**config.mk**
```make
export PLATFORM = ihp-sg13g2
export DESIGN_NAME = mem_port_arbiter
export DESIGN_NICKNAME = d
export VERILOG_FILES = /design/src/rtl/mem_port_arbiter.sv
export SDC_FILE = /design/constraint.sdc
export NUM_CORES = 1
export LEC_CHECK = 0
export ABC_AREA = 1
export BUFFER_PORTS_ARGS = -buffer_cell sg13g2_buf_2
export CAP_MARGIN = 15
export CELL_PAD_IN_SITES_DETAIL_PLACEMENT = 0
export CELL_PAD_IN_SITES_GLOBAL_PLACEMENT = 1
export CORE_AREA = 20 20 195 198
export DETAILED_ROUTE_END_ITERATION = 7
export DIE_AREA = 0 0 215 218
export PLACE_DENSITY = 0.88
export SYNTH_ARGS = -nofsm -noshare
export SYNTH_HDL_FRONTEND = slang
export SYNTH_SLANG_ARGS = --single-unit
```
**constraint.sdc**
```tcl
create_clock -name CLK -period 1.2 [get_ports CLK]
set_clock_uncertainty 0.1 [all_clocks]
set_input_delay 0 -clock CLK [delete_from_list [all_inputs] [get_ports CLK]]
set_output_delay 0 -clock CLK [all_outputs]
set_load 0.02 [all_outputs]
```
**src/rtl/mem_port_arbiter.sv**
```systemverilog
// Two-requester arbiter for the single processor memory port; sequences wait states and returns read data.
// Define MEM_ARB_RR_EN for round-robin tie-breaking; otherwise requester 0 has fixed priority.
//   state    | meaning
//   S_IDLE   | port free, sampling REQ0/REQ1
//   S_ACCESS | strobe asserted, counting down wait states
//   S_DONE   | one-cycle completion pulse to the owner
module mem_port_arbiter #(
  parameter int ADDR_WIDTH  = 26,
  parameter int DATA_WIDTH  = 32,
  parameter int WAIT_STATES = 1
) (
  input  logic                  CLK,
  input  logic                  RST,
  input  logic                  REQ0,
  input  logic                  REQ1,
  input  logic                  WE0,
  input  logic                  WE1,
  input  logic [ADDR_WIDTH-1:0] ADDR0,
  input  logic [ADDR_WIDTH-1:0] ADDR1,
  input  logic [DATA_WIDTH-1:0] WDATA0,
  input  logic [DATA_WIDTH-1:0] WDATA1,
  output logic                  GNT0,
  output logic                  GNT1,
  output logic                  DONE0,
  output logic                  DONE1,
  output logic [DATA_WIDTH-1:0] RDATA0,
  output logic [DATA_WIDTH-1:0] RDATA1,
  output logic                  MEM_READ,
  output logic                  MEM_WRITE,
  output logic [ADDR_WIDTH-1:0] MEM_ADDR,
  output logic [DATA_WIDTH-1:0] MEM_WDATA,
  input  logic [DATA_WIDTH-1:0] MEM_RDATA,
  output logic                  BUSY
);

  typedef enum logic [1:0] {S_IDLE, S_ACCESS, S_DONE} state_t;

  localparam logic [3:0] WS = 4'(WAIT_STATES);

  state_t                state, state_nx;
  logic [3:0]            cnt, cnt_nx;
  logic                  sel, sel_nx;
  logic                  win;
  logic                  tie_win;
  logic                  gnt0_nx, gnt1_nx, done0_nx, done1_nx;
  logic                  read_nx, write_nx;
  logic [ADDR_WIDTH-1:0] addr_nx;
  logic [DATA_WIDTH-1:0] wdata_nx, rdata0_nx, rdata1_nx;

`ifdef MEM_ARB_RR_EN
  logic last, last_nx;

  always_ff @(posedge CLK or negedge RST) begin
    if (!RST) last <= 1'b1;
    else      last <= last_nx;
  end

  assign tie_win = ~last;
`else
  assign tie_win = 1'b0;
`endif

  always_ff @(posedge CLK or negedge RST) begin
    if (!RST) begin
      state     <= S_IDLE;
      cnt       <= '0;
      sel       <= 1'b0;
      GNT0      <= 1'b0;
      GNT1      <= 1'b0;
      DONE0     <= 1'b0;
      DONE1     <= 1'b0;
      RDATA0    <= '0;
      RDATA1    <= '0;
      MEM_READ  <= 1'b0;
      MEM_WRITE <= 1'b0;
      MEM_ADDR  <= '0;
      MEM_WDATA <= '0;
    end else begin
      state     <= state_nx;
      cnt       <= cnt_nx;
      sel       <= sel_nx;
      GNT0      <= gnt0_nx;
      GNT1      <= gnt1_nx;
      DONE0     <= done0_nx;
      DONE1     <= done1_nx;
      RDATA0    <= rdata0_nx;
      RDATA1    <= rdata1_nx;
      MEM_READ  <= read_nx;
      MEM_WRITE <= write_nx;
      MEM_ADDR  <= addr_nx;
      MEM_WDATA <= wdata_nx;
    end
  end

  // Winner is 1 only when requester 1 asks alone or wins a round-robin tie.
  assign win = (REQ0 & REQ1) ? tie_win : REQ1;

  always_comb begin
    state_nx  = state;
    cnt_nx    = cnt;
    sel_nx    = sel;
    gnt0_nx   = GNT0;
    gnt1_nx   = GNT1;
    done0_nx  = DONE0;
    done1_nx  = DONE1;
    rdata0_nx = RDATA0;
    rdata1_nx = RDATA1;
    read_nx   = MEM_READ;
    write_nx  = MEM_WRITE;
    addr_nx   = MEM_ADDR;
    wdata_nx  = MEM_WDATA;
`ifdef MEM_ARB_RR_EN
    last_nx   = last;
`endif
    case (state)
      S_IDLE: begin
        if (REQ0 | REQ1) begin
          state_nx = S_ACCESS;
          cnt_nx   = WS;
          sel_nx   = win;
          gnt0_nx  = ~win;
          gnt1_nx  = win;
          read_nx  = win ? ~WE1 : ~WE0;
          write_nx = win ? WE1 : WE0;
          addr_nx  = win ? ADDR1 : ADDR0;
          if (win) wdata_nx = WE1 ? WDATA1 : '0;
          else     wdata_nx = WE0 ? WDATA0 : '0;
`ifdef MEM_ARB_RR_EN
          last_nx  = win;
`endif
        end
      end
      S_ACCESS: begin
        if (cnt != 4'd0) begin
          cnt_nx = cnt - 4'd1;
        end else begin
          if (MEM_READ) begin
            if (sel) rdata1_nx = MEM_RDATA;
            else     rdata0_nx = MEM_RDATA;
          end
          read_nx  = 1'b0;
          write_nx = 1'b0;
          addr_nx  = '0;
          wdata_nx = '0;
          done0_nx = ~sel;
          done1_nx = sel;
          state_nx = S_DONE;
        end
      end
      S_DONE: begin
        gnt0_nx  = 1'b0;
        gnt1_nx  = 1'b0;
        done0_nx = 1'b0;
        done1_nx = 1'b0;
        state_nx = S_IDLE;
      end
      default: state_nx = S_IDLE;
    endcase
  end

  assign BUSY = (state != S_IDLE);

endmodule
```
==> reports/metrics.cfg, run 1 <==
[status]
status=finished with violations
violations=max-fanout violations, negative setup slack

[layout]
final_area_sq_um=19110
diodes=0
final_common_cell=buf_2
fin_util=0.6291
fin_cells=1245
nets=1394
multi_input_area_sq_um=4064
final_cell_mix=buf_2, nand2_1, dlygate4sd3_1, dfrbpq_1, nand3_1
drive_gt1_frac=0.3639
fillers=1407
area_growth_syn_to_layout_pct=67.05
regArea_sq_um=6615

[global_route]
metal3_usage=0.1676
grt.total_usage=0.1015
grt_pass1_vias=7269
use_metal2=0.2332
grt_max_degree=17
use_metal4=0.009956
antenna_found_initial=0
grt_overflow_total=0
globalRoute.busiestLayer=Metal2
grt_pass1_wl_um=53130

[yosys]
synth_cells=668
synth.distinct_cells=20
syn-num-nets=822
synth_area_sq_um=11440
synth.ff_latch_count=135
synth.avg_cell_area_sq_um=17.13
yosysWarnings=1
yosysSeqAreaShare=0.5781

[drt]
drc_errors=0
vias_per_cell=5.655
detail_route.wl_per_cell_um=29.38
ant_nets=0
dr.pass1.iters=5
vias=7041
drt_iter0_drc=327
wl_um=36580

[clocking]
cts_tree=built
cts_made_buffers=49
clkTransAtPathRegs_ns=0.03
cts_buffer_depth=3
htreeDepth=5
ctsRootBufferMaster=buf_8
clock_latency_ns=0.37
cts.sinks=135

[worst_setup_path]
crit_top_cell=nand3_1
critPathLaunch=cnt[0]
start_kind=register
crit_family=simple AND/OR/NAND/NOR gates
crit_buf_inv=3
path_cells=nor2_2, nand3_1, nor3_2, buf_2, buf_8, buf_1, nand3_1, nand2_1
crit_arrival_ns=1.37
worstPathRequired_ns=1.35
timing.rr.start=cnt[0]
cp-end-kind=register
critical_path.max_fanout=7
critPathKind=reg -> reg
slowest_delay_ns=0.18
slowest_stage=dfrbpq_2

[power]
clockPowerShare=0.243
power.switching_mw=6.612
pwr-share-seq=0.424
power_density_nw_per_um2=1205
combPwrFrac=0.334
intPower_mw=16.41
swShare=0.2872
ir_drop_mv=15.87
p_total_mw=23.02
leakage_nw=920.5

[sta]
hold_slack_ns=0.08901
timing.final.crit_share=1.015
fmax_mhz=821.1
finalHoldViolations=0
setup_violations=8
maxSlewViolCount=0
tns_ns=-0.06619
worst_slack_ns=-0.01789
period_minus_slack_ns=1.218
tightest_slew_ns=0.2311
relSlewSlack=0.9078
rsz0062_at_grt=yes
drv_fanout=1

[placed_design]
dpl-instance-area_sq_um=14390
portBuffers=282
dp_cells=1023
place_hpwl_um=24320
post-place-ws_ns=-0.2897
place.gp.congestion=0.6256

[floorplanning]
start_util=0.3766
dieArea_sq_um=46870
n_tap_cell=0
die_h_um=218
std_cell_rows=46
core_area_sq_um=30380
boundaryPins=283
dieWidth_um=215

[hold_path]
hold_class=in -> reg
hp-start=MEM_RDATA[5]

[flow_run]
maxCapViolations=0

-- power by group through the flow --
stage / Clock [mW] / Combinational [mW] / Sequential [mW]
2_1_floorplan: 0 / 2.80 / 10.7
4_1_cts: 5.64 / 7.03 / 9.70
3_5_place_dp: 0 / 6.50 / 9.71
6_report: 5.58 / 7.69 / 9.75
5_1_grt: 5.87 / 8.32 / 9.91
3_3_place_gp: 0 / 6.39 / 9.71
-- synth_stat cells --
library cell | n | area, sq um
a22oi_1 | 32 | 347.2
a21oi_1 | 3 | 27.22
or2_1 | 1 | 9.072
dfrbpq_1 | 135 | 6613
buf_8 | 14 | 330.2
nor2_2 | 4 | 43.55
nand3_1 | 96 | 870.9
buf_4 | 8 | 116.1
inv_1 | 15 | 81.65
buf_2 | 7 | 63.50
nor3_1 | 2 | 18.14
buf_16 | 3 | 136.1
nand2_2 | 9 | 97.98
nor2_1 | 5 | 36.29
nand2_1 | 189 | 1372
inv_2 | 1 | 7.258
o21ai_1 | 69 | 626.0
nand2b_1 | 53 | 480.8
buf_1 | 20 | 145.2
nor2b_1 | 2 | 18.14
-- repair_timing --
action,4_1_cts,5_1_grt
hold endpoints to repair,140,0
setup buffers,15,2
gates resized for setup,14,80
pin swaps,7,33
hold buffers,154,0
endpoints found under the setup margin,59,124
-- sequential cells by signal (all words and copies together) (netlist names) --
signal and cells:
MEM_WDATA 32, sel 1, GNT0 1, MEM_ADDR 26, GNT1 1, RDATA1 32, cnt 4, state 2
DONE1 1, MEM_READ 1, DONE0 1, MEM_WRITE 1, RDATA0 32
-- final timing paths --
| kind | end | slack (ns) | cells past startpoint |
|---|---|---|---|
| min reg2reg | cnt[3] | 0.17 | 2 |
| max reg2reg | RDATA0[18] | -0.02 | 8 |
| max | RDATA0[18] | -0.02 | 8 |
| max in group asynchronous | RDATA0[25] | 0.41 | 4 |
| min | RDATA1[5] | 0.09 | 4 |
| min in group asynchronous | MEM_WDATA[19] | 0.15 | 2 |
-- layer usage --
metal	routed length [um]	vias to the layer above
Metal1	-	3484
Metal4	1827	14
Metal2	17720	3284
Metal5	191	-
Metal3	16850	259
-- worst register-to-register path, delay by kind of cell (launching register included) --
family,cells,stage delay [ns]
and+or+nand+nor,5,0.49
DFF,1,0.18
buffers and inverters,3,0.33
-- cell type report --
type                    instances  share of cell area
multi-input cells             465              0.2126
clock inverters                 7            0.001994
repair buffers                573              0.3557
clock buffers                  49             0.07870
inverters                      16            0.004841
flip-flops and latches        135              0.3461
-- cells by family (layout without fill, tap and decap cells) --
logic type,count (synthesis),in the layout,share of synthesized area
simple gates,361,361,0.2576
flops,135,135,0.5781
compound gates,104,104,0.08744
buf+inv,68,645,0.07692
Note: power is estimated with default switching activity, not from simulation.
==> run 2, diff against run 1 <==
--- a/config.mk
+++ b/config.mk
@@ -13,6 +13,7 @@
 export CORE_AREA = 20 20 195 198
 export DETAILED_ROUTE_END_ITERATION = 7
 export DIE_AREA = 0 0 215 218
+export MAX_ROUTING_LAYER = Metal4
 export PLACE_DENSITY = 0.88
 export SYNTH_ARGS = -nofsm -noshare
 export SYNTH_HDL_FRONTEND = slang
==> reports/metrics.cfg, run 2 (synthesis gave the netlist of run 1 again) <==
[drt]
drc_errors=0
vias_per_cell=5.599
ant_nets=0
dr.pass1.iters=5
drt_iter0_drc=336
wl_um=36650
detail_route.wl_per_cell_um=29.44
vias=6971

[worst_setup_path]
slowest_stage=dfrbpq_2
start_kind=register
rrSetupSlack_ns=-0.01
timing.rr.start=cnt[0]
worstPathRequired_ns=1.35
slowest_delay_ns=0.18
path_cells=nor2_2, nand3_1, nor2_2, nand3_1, buf_8, buf_2, nand2_1, nand2_1
crit_arrival_ns=1.36
cp-end-kind=register
critical_path.max_fanout=8
r2r_cells=8
timing.rr.end=RDATA1[27]
critPathKind=reg -> reg

[layout]
largestRegisters=MEM_WDATA: 32 flops, RDATA0: 32 flops, RDATA1: 32 flops
nets=1394
fin_cells=1245
final_common_cell=buf_2
fillers=1389
diodes=0
final_cell_mix=buf_2, nand2_1, dlygate4sd3_1, dfrbpq_1, nand3_1
drive_gt1_frac=0.3655
area_growth_syn_to_layout_pct=67.94

[hold_path]
hold_class=in -> reg
min_to=RDATA1[5]
hp-start=MEM_RDATA[5]
hold-path-cell-count=4

[sta]
maxSlewViolCount=0
fmax_mhz=825.7
worst_slack_ns=-0.01108
drv_fanout=1
rsz0062_at_grt=yes
setup_violations=5
period_minus_slack_ns=1.211
finalHoldViolations=0
timing.final.crit_share=1.009
relSlewSlack=0.9076
tightest_slew_ns=0.2318

[global_route]
antenna_found_initial=0
metal3_usage=0.1690
grt.total_usage=0.1400
grt_pass1_vias=7325
globalRoute.busiestLayer=Metal2
grt_max_degree=17
grt_pass1_wl_um=53340
use_metal4=0.008933
use_metal2=0.2349
grt_overflow_total=0

[placed_design]
place.gp.congestion=0.7885
portBuffers=282
place_hpwl_um=24320
dp_cells=1023

[floorplanning]
n_tap_cell=0
std_cell_rows=46
dieArea_sq_um=46870
dieWidth_um=215
die_h_um=218
boundaryPins=283
core_area_sq_um=30380
start_util=0.3766

[power]
leakage_nw=919.7
power_density_nw_per_um2=1211
p_total_mw=23.27
ir_drop_mv=15.83

[status]
status=finished with violations
violations=max-fanout violations, negative setup slack

[clocking]
cts_buffer_depth=3
cts_tree=built
cts.sinks=135
clkTransAtPathRegs_ns=0.02
htreeDepth=5
clock_latency_ns=0.37
ctsRootBufferMaster=buf_8
cts_made_buffers=49

[flow_run]
maxCapViolations=0

run 2: cell types whose count changed in the layout (fill, tap and decap cells not counted):
cell	previous run	this run
buf_2	318	316
buf_16	21	24
nand2_2	36	38
buf_8	59	58
nand2_1	162	160
run 2: worst max path at each step:
stage	slack (ns)	depth (start not counted)	endpoint	start
4_1_cts	-0.02	9	RDATA0[9]	cnt[1]
5_1_grt	-0.12	8	RDATA0[18]	cnt[0]
3_3_place_gp	-0.02	8	MEM_ADDR[4]	state[1]
3_5_place_dp	-0.29	11	RDATA0[9]	state[0]
6_report	-0.01	8	RDATA1[27]	cnt[0]
2_1_floorplan	0.09	8	MEM_ADDR[16]	state[1]
run 2: worst max-delay path: cells and delay by family, from the launching register on:
family,cells,cell delay (ns)
AND/OR/NAND/NOR,6,0.58
flip-flops,1,0.18
buffers and inverters,2,0.23
run 2: what timing repair did:
item | 4_1_cts | 5_1_grt
pin swaps | 7 | 39
endpoints found under the setup margin | 59 | 124
hold endpoints to repair | 140 | 0
hold buffers | 154 | 0
gates resized for setup | 14 | 87
setup buffers | 15 | 2
run 2: stage by stage:
| stage | cell area [sq um] | setup TNS [ns] | util | hold WS, ns | setup WS (ns) |
|---|---|---|---|---|---|
| after floorplan | 11440 | 0 | - | -0.002992 | 0.09296 |
| after global placement | 14380 | -0.04403 | 0.4732 | 0.08573 | -0.01747 |
| after detailed placement | 14390 | -3.045 | 0.4737 | 0.08566 | -0.2897 |
| after CTS | 18670 | -0.02866 | 0.6147 | 0.06898 | -0.01718 |
| after global routing | 19210 | -7.961 | 0.6325 | 0.06652 | -0.1212 |
| final | 19210 | -0.02640 | 0.6325 | 0.08808 | -0.01108 |
run 2: area by class of cell:
| type | count | area [sq um] | share of cell area |
|---|---|---|---|
| Timing Repair Buffer | 573 | 6893 | 0.3587 |
| Sequential cell | 135 | 6615 | 0.3443 |
| Multi-Input combinational cell | 465 | 4072 | 0.2119 |
| Clock buffer | 49 | 1504 | 0.07828 |
| Inverter | 16 | 92.53 | 0.004816 |
| Clock inverter | 7 | 38.10 | 0.001983 |
run 2: where the power goes:
part / internal, mW / switching (mW)
registers: 8.97 / 0.785
logic: 3.68 / 4.25
clock network: 3.96 / 1.62
run 2: per-layer routing:
layer / vias to the layer above / wire (um)
Metal5: - / 0
Metal4: 0 / 1743
Metal3: 224 / 16910
Metal2: 3261 / 17990
Metal1: 3486 / -
==> run 3, diff against run 2 <==
--- a/config.mk
+++ b/config.mk
@@ -5,14 +5,13 @@
 export SDC_FILE = /design/constraint.sdc
 export NUM_CORES = 1
 export LEC_CHECK = 0
-export ABC_AREA = 1
 export BUFFER_PORTS_ARGS = -buffer_cell sg13g2_buf_2
 export CAP_MARGIN = 15
 export CELL_PAD_IN_SITES_DETAIL_PLACEMENT = 0
 export CELL_PAD_IN_SITES_GLOBAL_PLACEMENT = 1
-export CORE_AREA = 20 20 195 198
+export CORE_AREA = 20 20 192 195
 export DETAILED_ROUTE_END_ITERATION = 7
-export DIE_AREA = 0 0 215 218
+export DIE_AREA = 0 0 212 215
 export MAX_ROUTING_LAYER = Metal4
 export PLACE_DENSITY = 0.88
 export SYNTH_ARGS = -nofsm -noshare
==> reports/metrics.cfg, run 3 <==
[power]
power_density_nw_per_um2=1186
power.switching_mw=6.153
ir_drop_mv=17.20
swShare=0.2750
intPower_mw=16.22
clockPowerShare=0.252
combPwrFrac=0.308
leakage_nw=856.0
pwr-share-seq=0.440

[yosys]
synth_most_common_cell=dfrbpq_1
synth.ff_latch_count=135
synth_cells=565
synthTopCellsByArea=dfrbpq_1, mux2_1, nand3_1
synth_top_area_cell=dfrbpq_1
synth.avg_cell_area_sq_um=19.99
synth_top_area_share=0.5855
synth_area_sq_um=11290
ys_top_cells_by_count=dfrbpq_1, nand3_1, mux2_1
yosysSeqAreaShare=0.5855
synth_ff_type=dfrbpq_1
synth.distinct_cells=21
syn-num-nets=719
yosysWarnings=1

[worst_setup_path]
critPathKind=reg -> reg
rrSetupSlack_ns=-0.07
timing.rr.end=RDATA1[2]
cp-endpoint=RDATA1[2]
critical_path.max_fanout=5
r2r_cells=6
worstPathRequired_ns=1.34
critPathLaunch=cnt[0]
timing.rr.start=cnt[0]
cp-end-kind=register
crit_arrival_ns=1.41
start_kind=register

[sta]
setup_violations=46
worst_slack_ns=-0.07068
relSlewSlack=0.9038
drv_fanout=1
rsz0062_at_grt=yes
finalHoldViolations=0
period_minus_slack_ns=1.271
maxSlewViolCount=0
timing.final.crit_share=1.059
fmax_mhz=787.0
tightest_slew_ns=0.2413

[global_route]
antenna_found_initial=0
grt_pass1_wl_um=51140
grt.total_usage=0.1405
grt_max_degree=17
grt_pass1_vias=6616
grt_overflow_total=0

[layout]
fin_util=0.6457
final_cell_mix=buf_2, dlygate4sd3_1, dfrbpq_1, nand3_1, mux2_1
final_common_cell=buf_2
fillers=1334
final_area_sq_um=18870
drive_gt1_frac=0.3433
nets=1281
diodes=0
largestRegisters=MEM_WDATA: 32 flops, RDATA0: 32 flops, RDATA1: 32 flops
area_growth_syn_to_layout_pct=67.10

[drt]
wl_um=36120
dr.pass1.iters=4
vias_per_cell=5.711
drt_iter0_drc=311
drc_errors=0
detail_route.wl_per_cell_um=31.88
ant_nets=0
vias=6470

[floorplanning]
dieWidth_um=212
dieArea_sq_um=45580
die_h_um=215
start_util=0.3864
core_area_sq_um=29230
boundaryPins=283
std_cell_rows=45
n_tap_cell=0

[clocking]
clock_latency_ns=0.37
cts_made_buffers=49
clkTransAtPathRegs_ns=0.03
ctsRootBufferMaster=buf_8
cts_tree=built
cts.sinks=135
htreeDepth=5
cts_buffer_depth=3

[status]
status=finished with violations
violations=max-fanout violations, negative setup slack

[placed_design]
place_hpwl_um=23250
place.gp.congestion=0.7633
dpl-instance-area_sq_um=14390
portBuffers=282

[hold_path]
hold_class=in -> reg

[flow_run]
maxCapViolations=0

-- run 3: worst max-delay path, cell delays in order, from the launching register on --
cell and delay [ns]:
dfrbpq_2 0.18, or2_1 0.12, or3_1 0.19, inv_4 0.04
and3_2 0.15, buf_1 0.16, mux2_1 0.22
-- run 3: cells by family after synthesis --
family | share of synthesized area
simple gates | 0.1828
flops | 0.5855
mux | 0.1462
buf+inv | 0.04884
compound gates | 0.03662
-- run 3: repair_timing --
item / 4_1_cts / 5_1_grt
cloned: 0 / 0
setup buffers: 8 / 4
pin swaps: 2 / 2
endpoints found under the hold margin: 144 / 0
resized for setup: 12 / 28
hold buffers: 157 / 0
setup endpoints to repair: 85 / 110
-- run 3: cell type report --
class | count | area [sq um] | area share
multi-input combinational | 375 | 4151 | 0.2200
sequential | 135 | 6617 | 0.3506
clock inverter | 7 | 38.10 | 0.002019
inverter | 6 | 38.10 | 0.002019
clock buffer | 50 | 1511 | 0.08008
timing repair buffer | 560 | 6517 | 0.3453
-- run 3: power groups by stage --
stage / logic [mW] / registers [mW] / clock network, mW
after floorplan: 2.22 / 10.8 / 0
after global placement: 6.05 / 9.77 / 0
after detailed placement: 6.12 / 9.81 / 0
after CTS: 6.60 / 9.81 / 5.65
after global routing: 7.35 / 10.0 / 5.93
final: 6.88 / 9.84 / 5.65
-- run 3: worst min path at each step --
stage | slack, ns | end | start | depth (start not counted)
global route | 0.06 | RDATA1[3] | MEM_RDATA[3] | 3
CTS | 0.07 | RDATA1[12] | MEM_RDATA[12] | 3
global placement | 0.1 | RDATA1[21] | MEM_RDATA[21] | 2
detailed placement | 0.1 | RDATA1[20] | MEM_RDATA[20] | 2
finish | 0.10 | RDATA1[24] | MEM_RDATA[24] | 3
floorplan | -0.02 | sel | REQ0 | 1
-- run 3: stage by stage --
stage          worst slack, ns  hold WS, ns  power, mW  std cells  setup TNS [ns]
2_1_floorplan        -0.003456     -0.02134      13.03        565         -0.1037
3_3_place_gp          -0.08904      0.09652      15.82        907          -2.569
3_5_place_dp           -0.1088      0.09971      15.93        907          -3.523
4_1_cts               -0.01059      0.06998      22.05       1129        -0.04002
5_1_grt                -0.1097      0.06086      23.28       1133          -3.206
6_report              -0.07068       0.1009      22.38       1133          -1.031
-- run 3: layer usage --
layer   up-vias  GRT usage  routed length (um)
Metal1     3212          -                   -
Metal2     3055     0.2586               19150
Metal3      203     0.1511               15400
Metal4        0   0.008412                1569
Metal5        -          -                   0
